$ cat src/rtl/branch_predictor_bht.sv
// Branch history table: ENTRIES saturating CTR_W-bit counters indexed by PC[IDX_W+1:2].
// Combinational lookup with target add; registered update on resolve; saturating perf counters.
module branch_predictor_bht #(
  parameter int ENTRIES  = 64,
  parameter int CTR_W    = 2,
  parameter int INIT_CTR = 1,
  parameter int PERF_W   = 32
) (
  input  logic              clk,
  input  logic              rst,
  input  logic [31:0]       in_addr,
  input  logic [31:0]       offset,
  input  logic              branch_decode_sig,
  output logic [31:0]       branch_addr,
  output logic              prediction,
  input  logic              branch_mem_sig,
  input  logic [31:0]       update_addr,
  input  logic              actual_branch_decision,
  input  logic              mistake,
  input  logic              clear,
  output logic [PERF_W-1:0] branch_cnt,
  output logic [PERF_W-1:0] mispredict_cnt
);

  localparam int IDX_W = $clog2(ENTRIES);
  localparam logic [CTR_W-1:0] INIT = CTR_W'(INIT_CTR);

  logic [CTR_W-1:0] tbl [ENTRIES];
  logic [IDX_W-1:0] ridx;
  logic [IDX_W-1:0] widx;
  logic             unused_addr_bits;

  assign ridx = in_addr[IDX_W+1:2];
  assign widx = update_addr[IDX_W+1:2];
  // High PC bits are intentionally dropped, so aliasing branches share an entry.
  assign unused_addr_bits = ^{update_addr[31:IDX_W+2], update_addr[1:0]};

  assign branch_addr = in_addr + offset;
  assign prediction  = branch_decode_sig & tbl[ridx][CTR_W-1];

  always_ff @(posedge clk or posedge rst) begin
    if (rst) begin
      for (int unsigned i = 0; i < ENTRIES; i++) tbl[i] <= INIT;
    end else if (clear) begin
      for (int unsigned i = 0; i < ENTRIES; i++) tbl[i] <= INIT;
    end else if (branch_mem_sig) begin
      if (actual_branch_decision) begin
        if (tbl[widx] != '1) tbl[widx] <= tbl[widx] + CTR_W'(1);
      end else begin
        if (tbl[widx] != '0) tbl[widx] <= tbl[widx] - CTR_W'(1);
      end
    end
  end

  always_ff @(posedge clk or posedge rst) begin
    if (rst) begin
      branch_cnt     <= '0;
      mispredict_cnt <= '0;
    end else if (branch_mem_sig) begin
      if (branch_cnt != '1) branch_cnt <= branch_cnt + PERF_W'(1);
      if (mistake && mispredict_cnt != '1) mispredict_cnt <= mispredict_cnt + PERF_W'(1);
    end
  end

endmodule

$ cat config.mk
export PLATFORM = asap7
export DESIGN_NAME = branch_predictor_bht
export DESIGN_NICKNAME = d
export VERILOG_FILES = /design/src/rtl/branch_predictor_bht.sv
export SDC_FILE = /design/constraint.sdc
export NUM_CORES = 1
export LEC_CHECK = 0
export ABC_AREA = 1
export BUFFER_PORTS_ARGS = -buffer_cell BUFx2_ASAP7_75t_R
export CORE_MARGIN = 0.5
export CORE_UTILIZATION = 31
export CORNER = WC
export CTS_CLUSTER_SIZE = 14
export DETAILED_ROUTE_END_ITERATION = 12
export GPL_TIMING_DRIVEN = 0
export SLEW_MARGIN = 20
export SYNTH_ARGS = -nofsm -noshare
export SYNTH_HDL_FRONTEND = slang
export SYNTH_SLANG_ARGS = --single-unit
$ cat constraint.sdc
# times in ps, capacitances in fF
create_clock -name clk -period 1690 [get_ports clk]
set_clock_uncertainty 10 [all_clocks]
set_input_delay 169 -clock clk [delete_from_list [all_inputs] [get_ports clk]]
set_output_delay 169 -clock clk [all_outputs]
set_load 1 [all_outputs]
---- Yosys cells after proc, flatten, opt, wreduce, memory -nomap -nowiden ----
Cells that the tools add are included.
storage, ports and cells
  register bits after elaboration ......... 192
  word-level logic and storage cells ...... 104
  input bits .............................. 103
  output and inout bits ................... 97
operators by class
  add/subtract/negate cells ............... 5
  multiplexer cells ....................... 15
  bitwise operators ....................... 3
  equality and inequality tests ........... 4
  reductions and logical operators ........ 8
  order comparisons ....................... 3
operators by type and width
  kind                     number
  $mux W128                5
  $bwmux W128              2
  $add A32 B1 Y32 const B  2
  $ne A32 B32 Y1 const B   2
  $add A32 B32 Y32         1
  $bmux W2 S6              2
  $ge A7 B7 Y1 const B     2
  $not A6 Y7               2
  $demux W2 S6             1
  $mux W2                  5
  $lt A7 B1 Y1 const B     1
  $reduce_and A2 Y1        2
  $reduce_bool A2 Y1       2
  $ne A3 B1 Y1 const B     1
  $reduce_and A3 Y1        1
  $reduce_bool A3 Y1       1
  $add A2 B1 Y2 const B    1
  $logic_and A1 B1 Y1      2
  $ne A2 B2 Y1 const B     1
  $sub A2 B1 Y2 const B    1
  $and A1 B1 Y1            1

---- Depth between registers and ports, before layout ----
Gate-level depths: netlist of run 1.
  word-level depth ........................ 10
  depth in mapped cells ................... 17
  gate-level depth less buffers ........... 14

---- Least setup slack after synthesis of run 1 ----
No wires, ideal clock.
  path kind ............................... input -> register
  start ................................... input port update_addr[3]
  end ..................................... register tbl[51] (netlist name)
  arrival ................................. 691.9 ps
  stages on the path ...................... 15
  slack ................................... 951.3 ps
  required time ........................... 1643.2 ps
  setup time .............................. 36.8 ps
  path buffers ............................ 4
  cell sequence ........................... BUFx4f > INVx4 > BUFx3 > OAI21x1 > AOI21x1 > OAI21x1 > NAND2x1 > NOR2x2 > NAND2x2 > FAx1 > AND2x2 > BUFx3 > BUFx3 > NAND3x1 > NAND2x1
on the way
  longest elaborated chain between the ends .. 10
  elaborated cells between the ends (all ways) .. 23
  classes of those cells .................. add/sub (2); order compare (2); eq/ne (2); mux (12); bitwise (1); reduce/logical (4)
ends and longest elaborated chain
  element                                                                      line    text
  start, declared                                                              17      input logic [31:0] update_addr,
  $not A6 Y7 (not written as such) (*)                                         48, 50
  $bmux W2 S6, or another cell as far along                                    48, 50
  $mux W2 (not written as such) / $logic_and A1 B1 Y1 (equally long branches)  48, 50
  $mux W2 (not written as such)                                                48, 50
  $sub A2 B1 Y2, or another cell as far along                                  50      if (tbl[widx] != '0) tbl[widx] <= tbl[widx] - CTR_W'(1);
  $bwmux W128, on equally long branches                                        50, 48
  $mux W128, on equally long branches                                          50, 48
  $mux W128                                                                    47      if (actual_branch_decision) begin
  $mux W128                                                                    46      end else if (branch_mem_sig) begin
  $mux W128                                                                    44      end else if (clear) begin
  end, declared                                                                28      logic [CTR_W-1:0] tbl [ENTRIES];
Mark *: on every way between the ends. The rest lies on a longest branch, timed or not. The select of a mux whose other input is x is not followed.
A chain may end at the register's enable or synchronous reset.

---- Final worst setup path of run 1 ----
  start ................................... input port in_addr[3]
  end ..................................... output port prediction
on the way
  longest elaborated chain between the ends .. 5
ends and longest elaborated chain
  element                                      line  text
  start, declared                              11    input logic [31:0] in_addr,
  $not A6 Y7 (not written as such)             39    assign prediction = branch_decode_sig & tbl[ridx][CTR_W-1];
  $bmux W2 S6                                  39
  $mux W2 (not written as such) (2 in series)  39
  $and A1 B1 Y1                                39
  end, declared                                15    output logic prediction,
No other way between the ends. The select of a mux whose other input is x is not followed.

==> results of run 1 <==
[sequential cells by signal, summed over array words and instances (netlist names)]
| register | flops |
|---|---|
| branch_cnt | 32 |
| tbl | 128 |
| mispredict_cnt | 32 |
[worst max path at each step]
stage / start / to / slack [ps] / depth (start not counted)
detailed placement: update_addr[4] / tbl[51] / 814 / 14
finish: in_addr[3] / prediction / 818 / 12
global route: in_addr[3] / prediction / 817 / 12
global placement: rst / tbl[38] / -335 / 2
floorplan: rst / tbl[0] / 172 / 1
CTS: in_addr[3] / prediction / 832 / 12
[power by group]
part / switching [W] / internal [W]
combinational: 0.0000669 / 0.0000487
clock: 0.0000481 / 0.0000624
sequential: 0.00000436 / 0.0000849
[layer usage]
| layer | GRT usage, % | vias up | share of wire [%] |
|---|---|---|---|
| M6 | 0 | 0 | 0 |
| M3 | 18.7 | 1047 | 49 |
| M5 | 1.63 | 0 | 2.0 |
| M2 | 21.8 | 11100 | 40 |
| M4 | 2.17 | 127 | 8.7 |
| M7 | 0 | - | 0 |
| M1 | - | 7394 | - |
[area by class of cell]
cell class,instances,area [um^2],area share (%)
clock inverters,11,1.98,0.640
repair buffers,178,14.8,4.78
well taps,273,7.96,2.57
inverters,437,19.3,6.24
clock buffers,21,5.96,1.93
multi-input cells,1471,165,53.3
plain buffers,102,13.5,4.37
flip-flops and latches,192,72.8,23.5
tie cells,192,8.40,2.71
[per-stage QoR]
step           utilization [%]  setup TNS [ps]  hold slack (ps)  power [W]  std cells
6_report                  35.7               0             56.3   0.000319       2877
5_1_grt                   35.7               0             48.9   0.000330       2877
4_1_cts                   35.7               0             47.3   0.000320       2877
3_5_place_dp              34.8               0             73.4   0.000210       2845
3_3_place_gp              34.5          -20863             71.6   0.000208       2837
2_1_floorplan                -               0             67.6   0.000181       2394
[worst register-to-register path, stage by stage, from the launching register on]
cell         delay, ps
DFFASRHQNx1         86
INVx1               32
NAND2x1             23
AOI21x1             30
INVx1               23
AOI21x1             21
OAI21x1             25
NAND2x1             34
NOR2x2              32
NAND2x2             43
FAx1                62
AND2x2              37
BUFx3               59
BUFx3              105
NAND3x1             37
NAND2x1             24
[cells in the final DEF (no fill, tap or decap), types with 4 or more instances in the layout]
| cell | synthesis | routed |
|---|---|---|
| AND2x2 | 159 | 159 |
| AND3x1 | 50 | 50 |
| AND4x1 | 14 | 14 |
| AND5x1 | 4 | 4 |
| AO21x1 | 165 | 165 |
| AOI21x1 | 166 | 166 |
| BUFx12f | 23 | 24 |
| BUFx16f | 0 | 22 |
| BUFx2 | 35 | 206 |
| BUFx3 | 18 | 18 |
| BUFx4f | 14 | 14 |
| BUFx6f | 9 | 9 |
| DFFASRHQNx1 | 192 | 192 |
| INVx1 | 431 | 430 |
| INVx2 | 4 | 4 |
| INVx4 | 1 | 4 |
| NAND2x1 | 221 | 221 |
| NAND2x2 | 23 | 23 |
| NAND3x1 | 52 | 52 |
| NAND3x2 | 20 | 20 |
| NOR2x1 | 177 | 177 |
| NOR2x2 | 64 | 64 |
| NOR3x1 | 66 | 66 |
| OA21x2 | 18 | 18 |
| OAI21x1 | 146 | 146 |
| OR3x1 | 7 | 7 |
| TIEHIx1 | 1 | 192 |
| XNOR2x2 | 10 | 10 |
| XOR2x2 | 97 | 97 |
[logic make-up (layout without fill, tap and decap cells)]
logic type / after synthesis / after routing
adder cells (fa/ha/maj): 4 / 4
AO/OA/AOI/OAI: 503 / 503
flip-flops: 192 / 192
buffers and inverters: 539 / 749
other: 1 / 192
XOR/XNOR: 107 / 107
AND/OR/NAND/NOR: 857 / 857
==> run summary, run 1 <==
Data arrives at the worst endpoint at 693 ps. Counting instances in the post-synthesis netlist gives the leading cell types as 431 x INVx1, 221 x NAND2x1, 192 x DFFASRHQNx1. Counting distinct cell types in the post-synthesis netlist gives 38. The clock passes through at most 2 buffers.

The latest clock arrival within the worst-skew pair is 123 ps. Endpoint kind of the worst setup timing path: an output port. For this block, wires on M2 add up to 2.82 mm. Of the cells placed in the final design, the portion with a size suffix greater than 1 is 27.4%.

The endpoint of the worst-slack reg-to-reg timing path was tbl[51]. After synthesis the netlist holds a flip-flop and latch count of 192. The worst path needs 872 ps of the cycle, external delays included.

Power spread over the standard cell area amounts to 1030 nW/um^2. The largest total area in the synthesized netlist belongs to DFFASRHQNx1. Sort of element at the start of the critical path: an input pin. The number of warnings reported in the yosys synthesis log was 1. The clock drives 192 sinks. The tools report the source of the worst register-to-register timing path as tbl[80]. The flow ran to the end, and the final reports show no timing, DRC or antenna violations. After detailed routing, the M3 layer carries 3.46 mm of wire.

The commonest register cell after synthesis was DFFASRHQNx1. Setup repair after global routing left no endpoint under its margin. The synthesized area per cell came out at 0.123 um^2. Fraction of synthesis flops using an asynchronous set or reset pin: 100%. The initial utilization of the core area, before any placement, comes to 31.2%. TritonCTS built the clock tree. The number of inserted filler cells in the final layout is 4433, and the share of the clock period used by the worst path after layout is 51.6%. The post-layout worst setup margin is 818 ps, and the count of buffers from port buffering is 170. The most common cell in the synthesized netlist is INVx1.

The run gives 200 as the I/O pin count. The tools report the number of hold violations in the final report as 0. Dividing the detail-routed wire length by the instance count gives 2.45 um. For the global-route wire length before repair, the log shows 10.2 mm. The run gives 3240 nW as the reported leakage power. The critical path buffer and inverter count came out at 5. The number of nets at the end of the flow is 2696, and the relative area change from synthesis to final layout is 14.5%. The total routed wirelength is 7.04 mm, and the H-tree depth is 4. On the worst path, the slowest cell contributes a delay of 96 ps.

The horizontal die dimension came out at 30.5 um. The routed length on M4 was 615 um; the clock transition at the registers of the reported paths was 23 ps. In the synthesized netlist, the number of instances is 2203. The tools report the final-report max-slew violation count as 0.

Sorting the synthesized cells by area gives the leading types as DFFASRHQNx1 27%, AOI21x1 7.2%, NAND2x1 7.1%. Of the total synthesized cell area, the portion taken by AND, OR, NAND and NOR gates is 34.4%. Setup violations remaining at the end of the flow were counted as 0. The kind of path behind the tightest hold check was in -> async. The synthesized netlist devotes 0.248% of its cell area to adder and majority cells. Measured in cells, the most critical reg-to-reg path has a length of 15. In this run the biggest area consumer among cell types represents 26.9% of the synthesized area. Once placement finished, the instance area stood at 302 um^2. The worst register-to-register path has a setup slack of 974 ps.

The total clock buffers created by CTS is 17, and the area fraction in compound gates after synthesis is 20.0%. Max-cap violations in this run came to 0. Timing would allow up to 1150 MHz.

Using the TritonRoute via totals, the vias-per-cell ratio works out to 6.85. By instance count, the cell type seen most on the critical path is BUFx2. Global routing used 9.13% of the available tracks across all layers. For this run, design rule violations remaining after detail routing come to 0. The total area inside the core boundary comes to 868 um^2. The run gives 0 as the post-CTS resize count. For the pre-CTS setup slack, the log shows 814 ps.

Entering global routing, the biggest net connects 32 pins. For the total iterations of the first detailed-routing run, the log shows 4. The placed wire-length estimate was 5.23 mm; the total standard cell area after synthesis was 271 um^2. Among cell families on the critical path, the largest total delay comes from buffers and inverters. After floorplanning, the core was divided into 109 placement rows. For the portion of the post-synthesis area used by sequential elements, the log shows 26.9%. The parity-gate share of the synthesized area counting xor and xnor cells was 6.34%; the initial detailed-routing violation count was 358. The highest net fanout along the worst path is 10, and the headroom to the max-slew limit is 36.6%. STA puts the critical path data required time at 1511 ps. Type of the worst setup path: in -> out. The total non-filler cell area in the finished layout is 310 um^2. The y dimension of the die works out to 30.5 um.

The area of the die came out at 933 um^2. Walking the worst path, the cells encountered are BUFx2 > BUFx2 > INVx1 > BUFx2 > OA21x2 > OA21x2 > OAI21x1 > AO21x1 > AOI21x1 > OAI21x1 > AOI21x1 > BUFx2. The transition time at the pin with the least slew margin works out to 203 ps. By area, the combinational part of the netlist is dominated by simple AND/OR/NAND/NOR gates.

The number of antenna repair diodes was 0. The logs give 0.867 mV for the largest voltage drop on the vdd net and 0 for the post-CTS setup buffer count. The congestion estimate from routability-driven global placement came to 0.585.

The via count came out at 19700. The total overflow reported by the global router was 0; the number of nets with antenna violations after detailed routing was 0. In this run the clock root is driven by a BUFx8.

The number of global-route vias before repair was 17200. The slowest cell on the critical path was BUFx2. The number of hold-repair buffers added at the cts stage came out at 0.
(Power assumes the default switching activity.)
==> inputs of run 2 (changes only) <==
==> constraint.sdc (replaced) <==
# times in ps, capacitances in fF
create_clock -name clk -period 770 [get_ports clk]
set_clock_uncertainty 10 [all_clocks]
set_input_delay 77 -clock clk [delete_from_list [all_inputs] [get_ports clk]]
set_output_delay 77 -clock clk [all_outputs]
set_load 1 [all_outputs]
==> run 2 against run 1 <==
  * Final area shrank 0.25%
  * Routed wire length is 0.30% higher
  * Via count shrank 0.51%
  * Largest power group unchanged
  * Clock-buffer cell count shrank 1
  * Non-clock buffer count stayed put
  * Critical endpoint is now tbl[51]
  * Power is 120% higher
  * Largest cell class unchanged
  * Sequential power is 120% higher
  * Critical path type is now reg -> reg
  * Highest routed layer unchanged
  * Flip-flop and latch count did not move
==> run summary, run 2 (synthesis gave the netlist of run 1 again) <==
Via count: 19600 (was 19700). Setup repair after global routing left no endpoint under its margin. The placed wire-length estimate came out at 5.25 mm (was 5.23 mm). Number of sinks handled by clock tree synthesis: 192 (unchanged). The core region area is 868 um^2 (unchanged), and the relative area change from synthesis to final layout is 14.2% (was 14.5%).

The type of the worst setup path was reg -> reg (was in -> out). The largest net degree at the start of global routing was 40 (was 32); the data arrival time of the worst path was 788 ps (was 693 ps). The tools report the global-route wire length before repair as 10.3 mm (was 10.2 mm).

The kind of path behind the tightest hold check is in -> async (unchanged). The tools report the number of core rows as 109 (unchanged). The number of flip-flops under the largest register name came out at 128 (unchanged). Maximum number of buffers from clock root to sink: 2 (unchanged). The setup slack of the worst register-to-register path is 61 ps (was 974 ps), and the latest clock arrival within the worst-skew pair is 124 ps (was 123 ps). Critical path required time: 849 ps (was 1511 ps). The tools report the post-CTS setup buffer count as 0 (unchanged). The top register by number of flip-flops was tbl (unchanged). List of cells traversed by the critical path: INVx1 > NAND2x1 > AOI21x1 > INVx1 > AOI21x1 > OAI21x1 > NAND2x1 > NOR2x2 > NAND2x2 > FAx1 > AND2x2 > BUFx3 > BUFx3 > NAND3x1 > NAND2x1 (was BUFx2 > BUFx2 > INVx1 > BUFx2 > OA21x2 > OA21x2 > OAI21x1 > AO21x1 > AOI21x1 > OAI21x1 > AOI21x1 > BUFx2).

The clock transition at the registers of the reported paths came out at 22 ps (was 23 ps). The run gives 301 um^2 (was 302 um^2) as the placed instance area. The headroom to the max-slew limit is 33.9% (was 36.6%). Largest registers: tbl: 128 flops, branch_cnt: 32 flops, mispredict_cnt: 32 flops (unchanged). The effective utilization at floorplan came out at 31.2% (unchanged). The run gives 9.20% (was 9.13%) as the total global-route track usage.

The number of antenna repair diodes was 0 (unchanged). TritonCTS built the clock tree. The tools report the initial detailed-routing violation count as 285 (was 358). The y dimension of the die was 30.5 um (unchanged).

For the total overflow reported by the global router, the log shows 0 (unchanged). The tools report the final-report max-slew violation count as 0 (unchanged). The share of the clock period used by the worst path after layout works out to 92.0%. The tools report the pre-CTS setup slack as -12.7 ps (was 814 ps). Highest achievable clock rate: 1410 MHz.

Commonest non-fill, non-tap cells in the layout: 430 x INVx1, 221 x NAND2x1, 208 x BUFx2, 192 x DFFASRHQNx1, 192 x TIEHIx1 (was 430 x INVx1, 221 x NAND2x1, 206 x BUFx2, 192 x DFFASRHQNx1, 192 x TIEHIx1). The run gives 2696 (unchanged) as the number of nets at the end of the flow. The tools report the reported leakage power as 3240 nW (about the same). Slowest cell on the critical path: BUFx3 (was BUFx2). For the utilization after layout, the log shows 35.6% (was 35.7%). The area of the die was 933 um^2 (unchanged).

The accumulated negative setup slack was 0 ps (unchanged). The number of cells traversed by the worst register-to-register path works out to 15 (unchanged). The largest voltage drop on the vdd net is 2.10 mV (was 0.867 mV).

Most frequent cell on the critical path: NAND2x1 (was BUFx2). The transition time at the pin with the least slew margin works out to 212 ps (was 203 ps). Minimum period implied by the final worst setup slack: 709 ps. The highest net fanout along the worst path works out to 10 (unchanged). The tools report the number of hold violations in the final report as 0 (unchanged).

The horizontal die dimension is 30.5 um (unchanged), and the number of inserted filler cells in the final layout is 4449 (was 4433). The total clock buffers created by CTS was 17 (unchanged); the total non-filler cell area in the finished layout was 309 um^2 (was 310 um^2). The tools report the root buffer selected by CTS as BUFx8 (unchanged). The power per cell area was 2240 nW/um^2 (was 1030 nW/um^2). Most common cell after layout, fill and taps aside: INVx1 (unchanged). The wire length per cell works out to 2.46 um (was 2.45 um). The DRC violation count after routing was 0 (unchanged). The endpoint of the worst-slack reg-to-reg timing path is tbl[51] (unchanged). The tools report the number of nets with antenna violations after detailed routing as 0 (unchanged). The post-route total power was 0.000692 W (was 0.000319 W); the count of final setup violators was 0 (unchanged). Sort of element at the start of the critical path: a register (was an input pin). The maximum single-stage delay on the critical path was 99 ps (was 96 ps). For the number of max-cap violations, the log shows 0 (unchanged). The placer's final routability congestion estimate is 0.580 (was 0.585).

The fraction of layout cells with a size suffix above 1 is 27.4% (about the same), and the I/O pin count is 200 (unchanged). The logs give 7.06 mm (was 7.04 mm) for the total routed wirelength and 17500 (was 17200) for the number of global-route vias before repair. The post-layout worst setup margin came out at 61.2 ps (was 818 ps). The tools report the source of the worst register-to-register timing path as tbl[80] (unchanged). The M2 wire length was 2.83 mm (was 2.82 mm); the total iterations of the first detailed-routing run was 4 (unchanged). The count of buffers from port buffering is 170 (unchanged). The tools report the endpoint kind of the worst setup timing path as a register (was an output port). The run gives 657 um (was 615 um) as the routed length on M4. For the H-tree depth, the log shows 4 (unchanged).

The M3 layer wire length in the routed design is 3.43 mm (was 3.46 mm). The mean number of vias per cell works out to 6.82 (was 6.85). The run finished with clean final reports.
[run 2: per-layer routing]
layer / up-vias / part of all wire [%] / GRT usage (%)
M5: 0 / 2.0 / 1.52
M6: 0 / 0 / 0
M1: 7395 / - / -
M2: 11000 / 40 / 22.0
M4: 147 / 9.3 / 2.68
M3: 1034 / 49 / 18.5
M7: - / 0 / 0
[run 2: final cells by class]
class	count	area, um^2	share of cell area [%]
multi-input cells	1471	165	53.4
tie cells	192	8.40	2.72
repair buffers	178	14.6	4.72
inverters	437	19.3	6.26
flip-flops and latches	192	72.8	23.6
plain buffers	102	13.5	4.38
well taps	273	7.96	2.58
clock inverters	11	1.59	0.514
clock buffers	20	5.79	1.87
[run 2: worst max path at each step]
stage / cells after the start / slack, ps / to / from
after global routing: 15 / 28 / tbl[51] / tbl[80]
after floorplan: 1 / 12 / tbl[0] / rst
after global placement: 2 / -286 / tbl[66] / rst
final: 15 / 61 / tbl[51] / tbl[80]
after CTS: 15 / 63 / tbl[51] / tbl[80]
after detailed placement: 14 / -13 / tbl[51] / update_addr[4]
[run 2: per-stage QoR]
step | cells | hold slack, ps
floorplan | 2394 | 67.6
global placement | 2837 | 71.9
detailed placement | 2843 | 70.7
CTS | 2876 | 0.906
global route | 2876 | 1.36
finish | 2876 | 10.8
[run 2: worst max-delay path: cells and delay by family (launching register included)]
family | cells | cell delay, ps
adder cells (fa/ha/maj) | 1 | 59
flip-flops | 1 | 87
AO/OA/AOI/OAI | 3 | 75
buffers and inverters | 4 | 211
AND/OR/NAND/NOR | 7 | 217
[run 2: report_power, final]
group	switching, W	total (W)	internal [W]
clock network	0.000106	0.000240	0.000134
registers	0.00000949	0.000196	0.000186
logic	0.000146	0.000256	0.000107
[run 2: timing repair]
action / CTS / global route
hold endpoints to repair: 44 / 0
hold buffers: 2 / 0
gates resized for setup: 0 / 0
endpoints found under the setup margin: 0 / 0
==> inputs of run 3 (changes only) <==
--- a/config.mk
+++ b/config.mk
@@ -5,7 +5,6 @@
 export SDC_FILE = /design/constraint.sdc
 export NUM_CORES = 1
 export LEC_CHECK = 0
-export ABC_AREA = 1
 export BUFFER_PORTS_ARGS = -buffer_cell BUFx2_ASAP7_75t_R
 export CORE_MARGIN = 0.5
 export CORE_UTILIZATION = 31
==> run 3 against run 2 <==
  * Clock-buffer cell count did not move
  * Die area fell by 24%
  * Routed wire length fell by 16%
  * Sequential power fell by 3%
  * Clock power fell by 2%
  * Via count fell by 17%
  * Utilization rose by 1.5 points
  * Final cell count fell by 30%
  * Largest cell class unchanged
==> run summary, run 3 <==
The run finished with clean final reports. For the internal power contribution, the log shows 0.000399 W (was 0.000427 W). The number of synthesized register bits is 192 (unchanged).

The total routed wirelength is 5.91 mm (was 7.06 mm), and the power per cell area is 2540 nW/um^2 (was 2240 nW/um^2). The fraction of layout cells with a size suffix above 1 was 44.1% (was 27.4%); the global-route wire length before repair was 8.45 mm (was 10.3 mm). The post-synthesis cell type with the largest combined area was DFFASRHQNx1 (unchanged). The I/O pin count is 200 (unchanged), and the critical path required time is 836 ps (was 849 ps). The top register by number of flip-flops was tbl (unchanged). Setup repair after global routing left no endpoint under its margin. The number of flip-flops under the largest register name was 128 (unchanged). The logs give 31.3% (was 31.2%) for the effective utilization at floorplan and 648 um^2 (was 868 um^2) for the core region area. Commonest non-fill, non-tap cells in the layout: 245 x BUFx2, 192 x DFFASRHQNx1, 192 x TIEHIx1, 186 x INVx1, 74 x AO31x2 (was 430 x INVx1, 221 x NAND2x1, 208 x BUFx2, 192 x DFFASRHQNx1, 192 x TIEHIx1).

Largest registers: tbl: 128 flops, branch_cnt: 32 flops, mispredict_cnt: 32 flops (unchanged). The clock group share of total power was 38.4% (was 34.7%); the latest clock arrival within the worst-skew pair was 120 ps (was 124 ps). The run gives 31.3% (was 28.4%) as the part of the total power dissipated in sequential elements. The number of warnings reported in the yosys synthesis log came out at 1 (unchanged).

The clock transition at the registers of the reported paths is 22 ps (about the same). Most used standard cells in the synthesized netlist: 192 x DFFASRHQNx1, 187 x INVx1, 78 x BUFx2 (was 431 x INVx1, 221 x NAND2x1, 192 x DFFASRHQNx1). Number of max-cap violations: 0 (unchanged).

The logs give 38 (was 40) for the largest net degree at the start of global routing and 14100 (was 17500) for the number of global-route vias before repair. The H-tree depth came out at 4 (unchanged). For the number of hold violations in the final report, the log shows 0 (unchanged).

Most common cell after layout, fill and taps aside: BUFx2 (was INVx1). The wire length per cell was 2.95 um (was 2.46 um); the total iterations of the first detailed-routing run was 4 (unchanged). Worst setup path endpoint: tbl[15] (was tbl[51]).

The largest voltage drop on the vdd net is 1.74 mV (was 2.10 mV), and the transition time at the pin with the least slew margin is 151 ps (was 212 ps). The reported leakage power was 2450 nW (was 3240 nW); the cell count after synthesis was 1370 (was 2203). Fraction of synthesis flops using an asynchronous set or reset pin: 100% (unchanged). The number of nets with antenna violations after detailed routing is 0 (unchanged). Start point of the critical path: update_addr[2] (was tbl[80]). The portion of the post-synthesis area used by sequential elements came out at 35.8% (was 26.9%). Top area cells in the synthesized netlist: DFFASRHQNx1 36%, AO31x2 8.5%, XNOR2x2 4.4% (was DFFASRHQNx1 27%, AOI21x1 7.2%, NAND2x1 7.1%).

For the area of the die, the log shows 708 um^2 (was 933 um^2). Type of the worst setup path: in -> reg (was reg -> reg). Total global-route track usage: 9.85% (was 9.20%). The y dimension of the die is 26.6 um (was 30.5 um).

The run gives 17 (unchanged) as the total clock buffers created by CTS. The run gives 0 (unchanged) as the final-report max-slew violation count. The number of antenna repair diodes is 0 (unchanged).

TritonCTS built the clock tree. The maximum number of buffers from clock root to sink came out at 2 (unchanged). The total overflow reported by the global router was 0 (unchanged). The number of nets at the end of the flow came out at 1860 (was 2696).

For the DRC violation count after routing, the log shows 0 (unchanged). The tools report the number of core rows as 94 (was 109). The via count was 16200 (was 19600); the number of cells traversed by the worst register-to-register path was 14 (was 15).

The source of the worst register-to-register timing path is tbl[64] (was tbl[80]). Horizontal die dimension: 26.6 um (was 30.5 um). The data arrival time of the worst path was 822 ps (was 788 ps); the mean number of vias per cell was 8.09 (was 6.82). The count of buffers from port buffering is 165 (was 170), and the minimum period implied by the final worst setup slack is 756 ps (was 709 ps). The highest net fanout along the worst path works out to 10 (unchanged). Number of inserted filler cells in the final layout: 3085 (was 4449). The relative area change from synthesis to final layout works out to 18.3% (was 14.2%). The most common cell in the netlist was DFFASRHQNx1 (was INVx1).

The net switching power of the design was 0.000210 W (was 0.000262 W); the post-layout worst setup margin was 13.7 ps (was 61.2 ps). The share of the clock period used by the worst path after layout works out to 98.2% (was 92.0%). The synthesized area per cell came out at 0.148 um^2 (was 0.123 um^2). Number of sinks handled by clock tree synthesis: 192 (unchanged).

The run gives 44 (was 38) as the post-synthesis cell type count. The logs give -142 ps (was -12.7 ps) for the pre-CTS setup slack and 31 ps (was 61 ps) for the setup slack of the worst register-to-register path. The total standard cell area after synthesis was 203 um^2 (was 271 um^2). Count of final setup violators: 0 (unchanged).

The switching power as a share of total power came out at 34.3% (was 37.9%). The sort of element at the start of the critical path is an input pin (was a register). Fraction of post-synthesis cell area in the top cell type by area: 35.8% (was 26.9%). The root buffer selected by CTS is BUFx8 (unchanged).

The highest achievable clock rate is 1320 MHz (was 1410 MHz). The tools report the endpoint kind of the worst setup timing path as a register (unchanged). Placer's final routability congestion estimate: 0.625 (was 0.580). The tools report the initial detailed-routing violation count as 358 (was 285). The tools report the endpoint of the worst-slack reg-to-reg timing path as tbl[15] (was tbl[51]). The utilization after layout came out at 37.1% (was 35.6%). Headroom to the max-slew limit: 52.7% (was 33.9%).

The proportion of power drawn by combinational gates is 30.3% (was 37.0%). The kind of path behind the tightest hold check is in -> async (unchanged). The commonest register cell after synthesis was DFFASRHQNx1 (unchanged). The placed wire-length estimate came out at 4.29 mm (was 5.25 mm).
-- run 3: kinds of logic after synthesis --
family	count (synthesis)	synth area share [%]
XOR/XNOR	107	8.44
AO/OA/AOI/OAI	390	28.1
adder cells (fa/ha/maj)	34	2.27
AND/OR/NAND/NOR	356	17.1
flip-flops	192	35.8
other	1	0.0215
buffers and inverters	290	8.29
-- run 3: power groups by stage --
stage	combinational (W)	sequential (W)	clock, W
after floorplan	0.000131	0.000193	0
after global placement	0.000179	0.000195	0
after detailed placement	0.000182	0.000195	0
after CTS	0.000183	0.000191	0.000236
after global routing	0.000192	0.000192	0.000244
final	0.000185	0.000191	0.000235
-- run 3: layout make-up --
cell class,count,area [um^2],share of cell area [%]
Multi-Input combinational cell,887,114,47.3
Inverter,187,8.25,3.43
Clock buffer,20,5.73,2.38
Timing Repair Buffer,175,14.1,5.86
Tap cell,236,6.88,2.86
Sequential cell,192,72.8,30.3
Clock inverter,12,1.66,0.691
Tie cell,192,8.40,3.49
Buffer,103,8.92,3.71
-- run 3: through the flow --
stage	hold slack (ps)	total power, W	cell area (um^2)	setup TNS [ps]	std cells
4_1_cts	20.8	0.000611	240	0	2001
3_3_place_gp	73.5	0.000374	230	-21957	1962
6_report	22.2	0.000611	240	0	2004
5_1_grt	21.6	0.000628	240	0	2004
2_1_floorplan	69.4	0.000325	212	0	1561
3_5_place_dp	73.6	0.000377	232	-8114	1967
-- run 3: worst min-delay path by stage --
stage	from	endpoint	slack, ps	cells after the start
after floorplan	tbl[47]	tbl[47]	69	1
final	rst	mispredict_cnt[6]	22	4
after CTS	rst	mispredict_cnt[6]	21	4
after global placement	tbl[109]	tbl[109]	73	1
after detailed placement	tbl[109]	tbl[109]	74	1
after global routing	rst	branch_cnt[7]	22	4
-- run 3: critical path: stages --
cell	delay, ps
BUFx2	39
BUFx6f	44
AND3x1	28
BUFx3	49
AO32x1	61
AOI221x1	32
AO31x2	44
AND4x2	69
AND2x4	50
INVx1	31
FAx1	56
AND3x1	41
OA211x2	41
BUFx6f	43
AND2x2	45
AO32x1	39
BUFx2	28
-- run 3: per-layer routing --
metal,up-vias,GRT usage (%),routed length (um)
M1,5474,-,-
M2,9131,22.7,2120
M3,1341,19.6,2840
M4,241,2.65,683
M5,21,2.97,237
M6,12,0.0179,13
M7,-,0.301,17
-- run 3: what timing repair did --
action                                  in CTS  in global routing
setup buffers                                0                  3
endpoints found under the hold margin       35                  0
resized for setup                            4                  9
hold buffers                                 2                  0
endpoints found under the setup margin      63                 35
pin swaps                                    0                  2
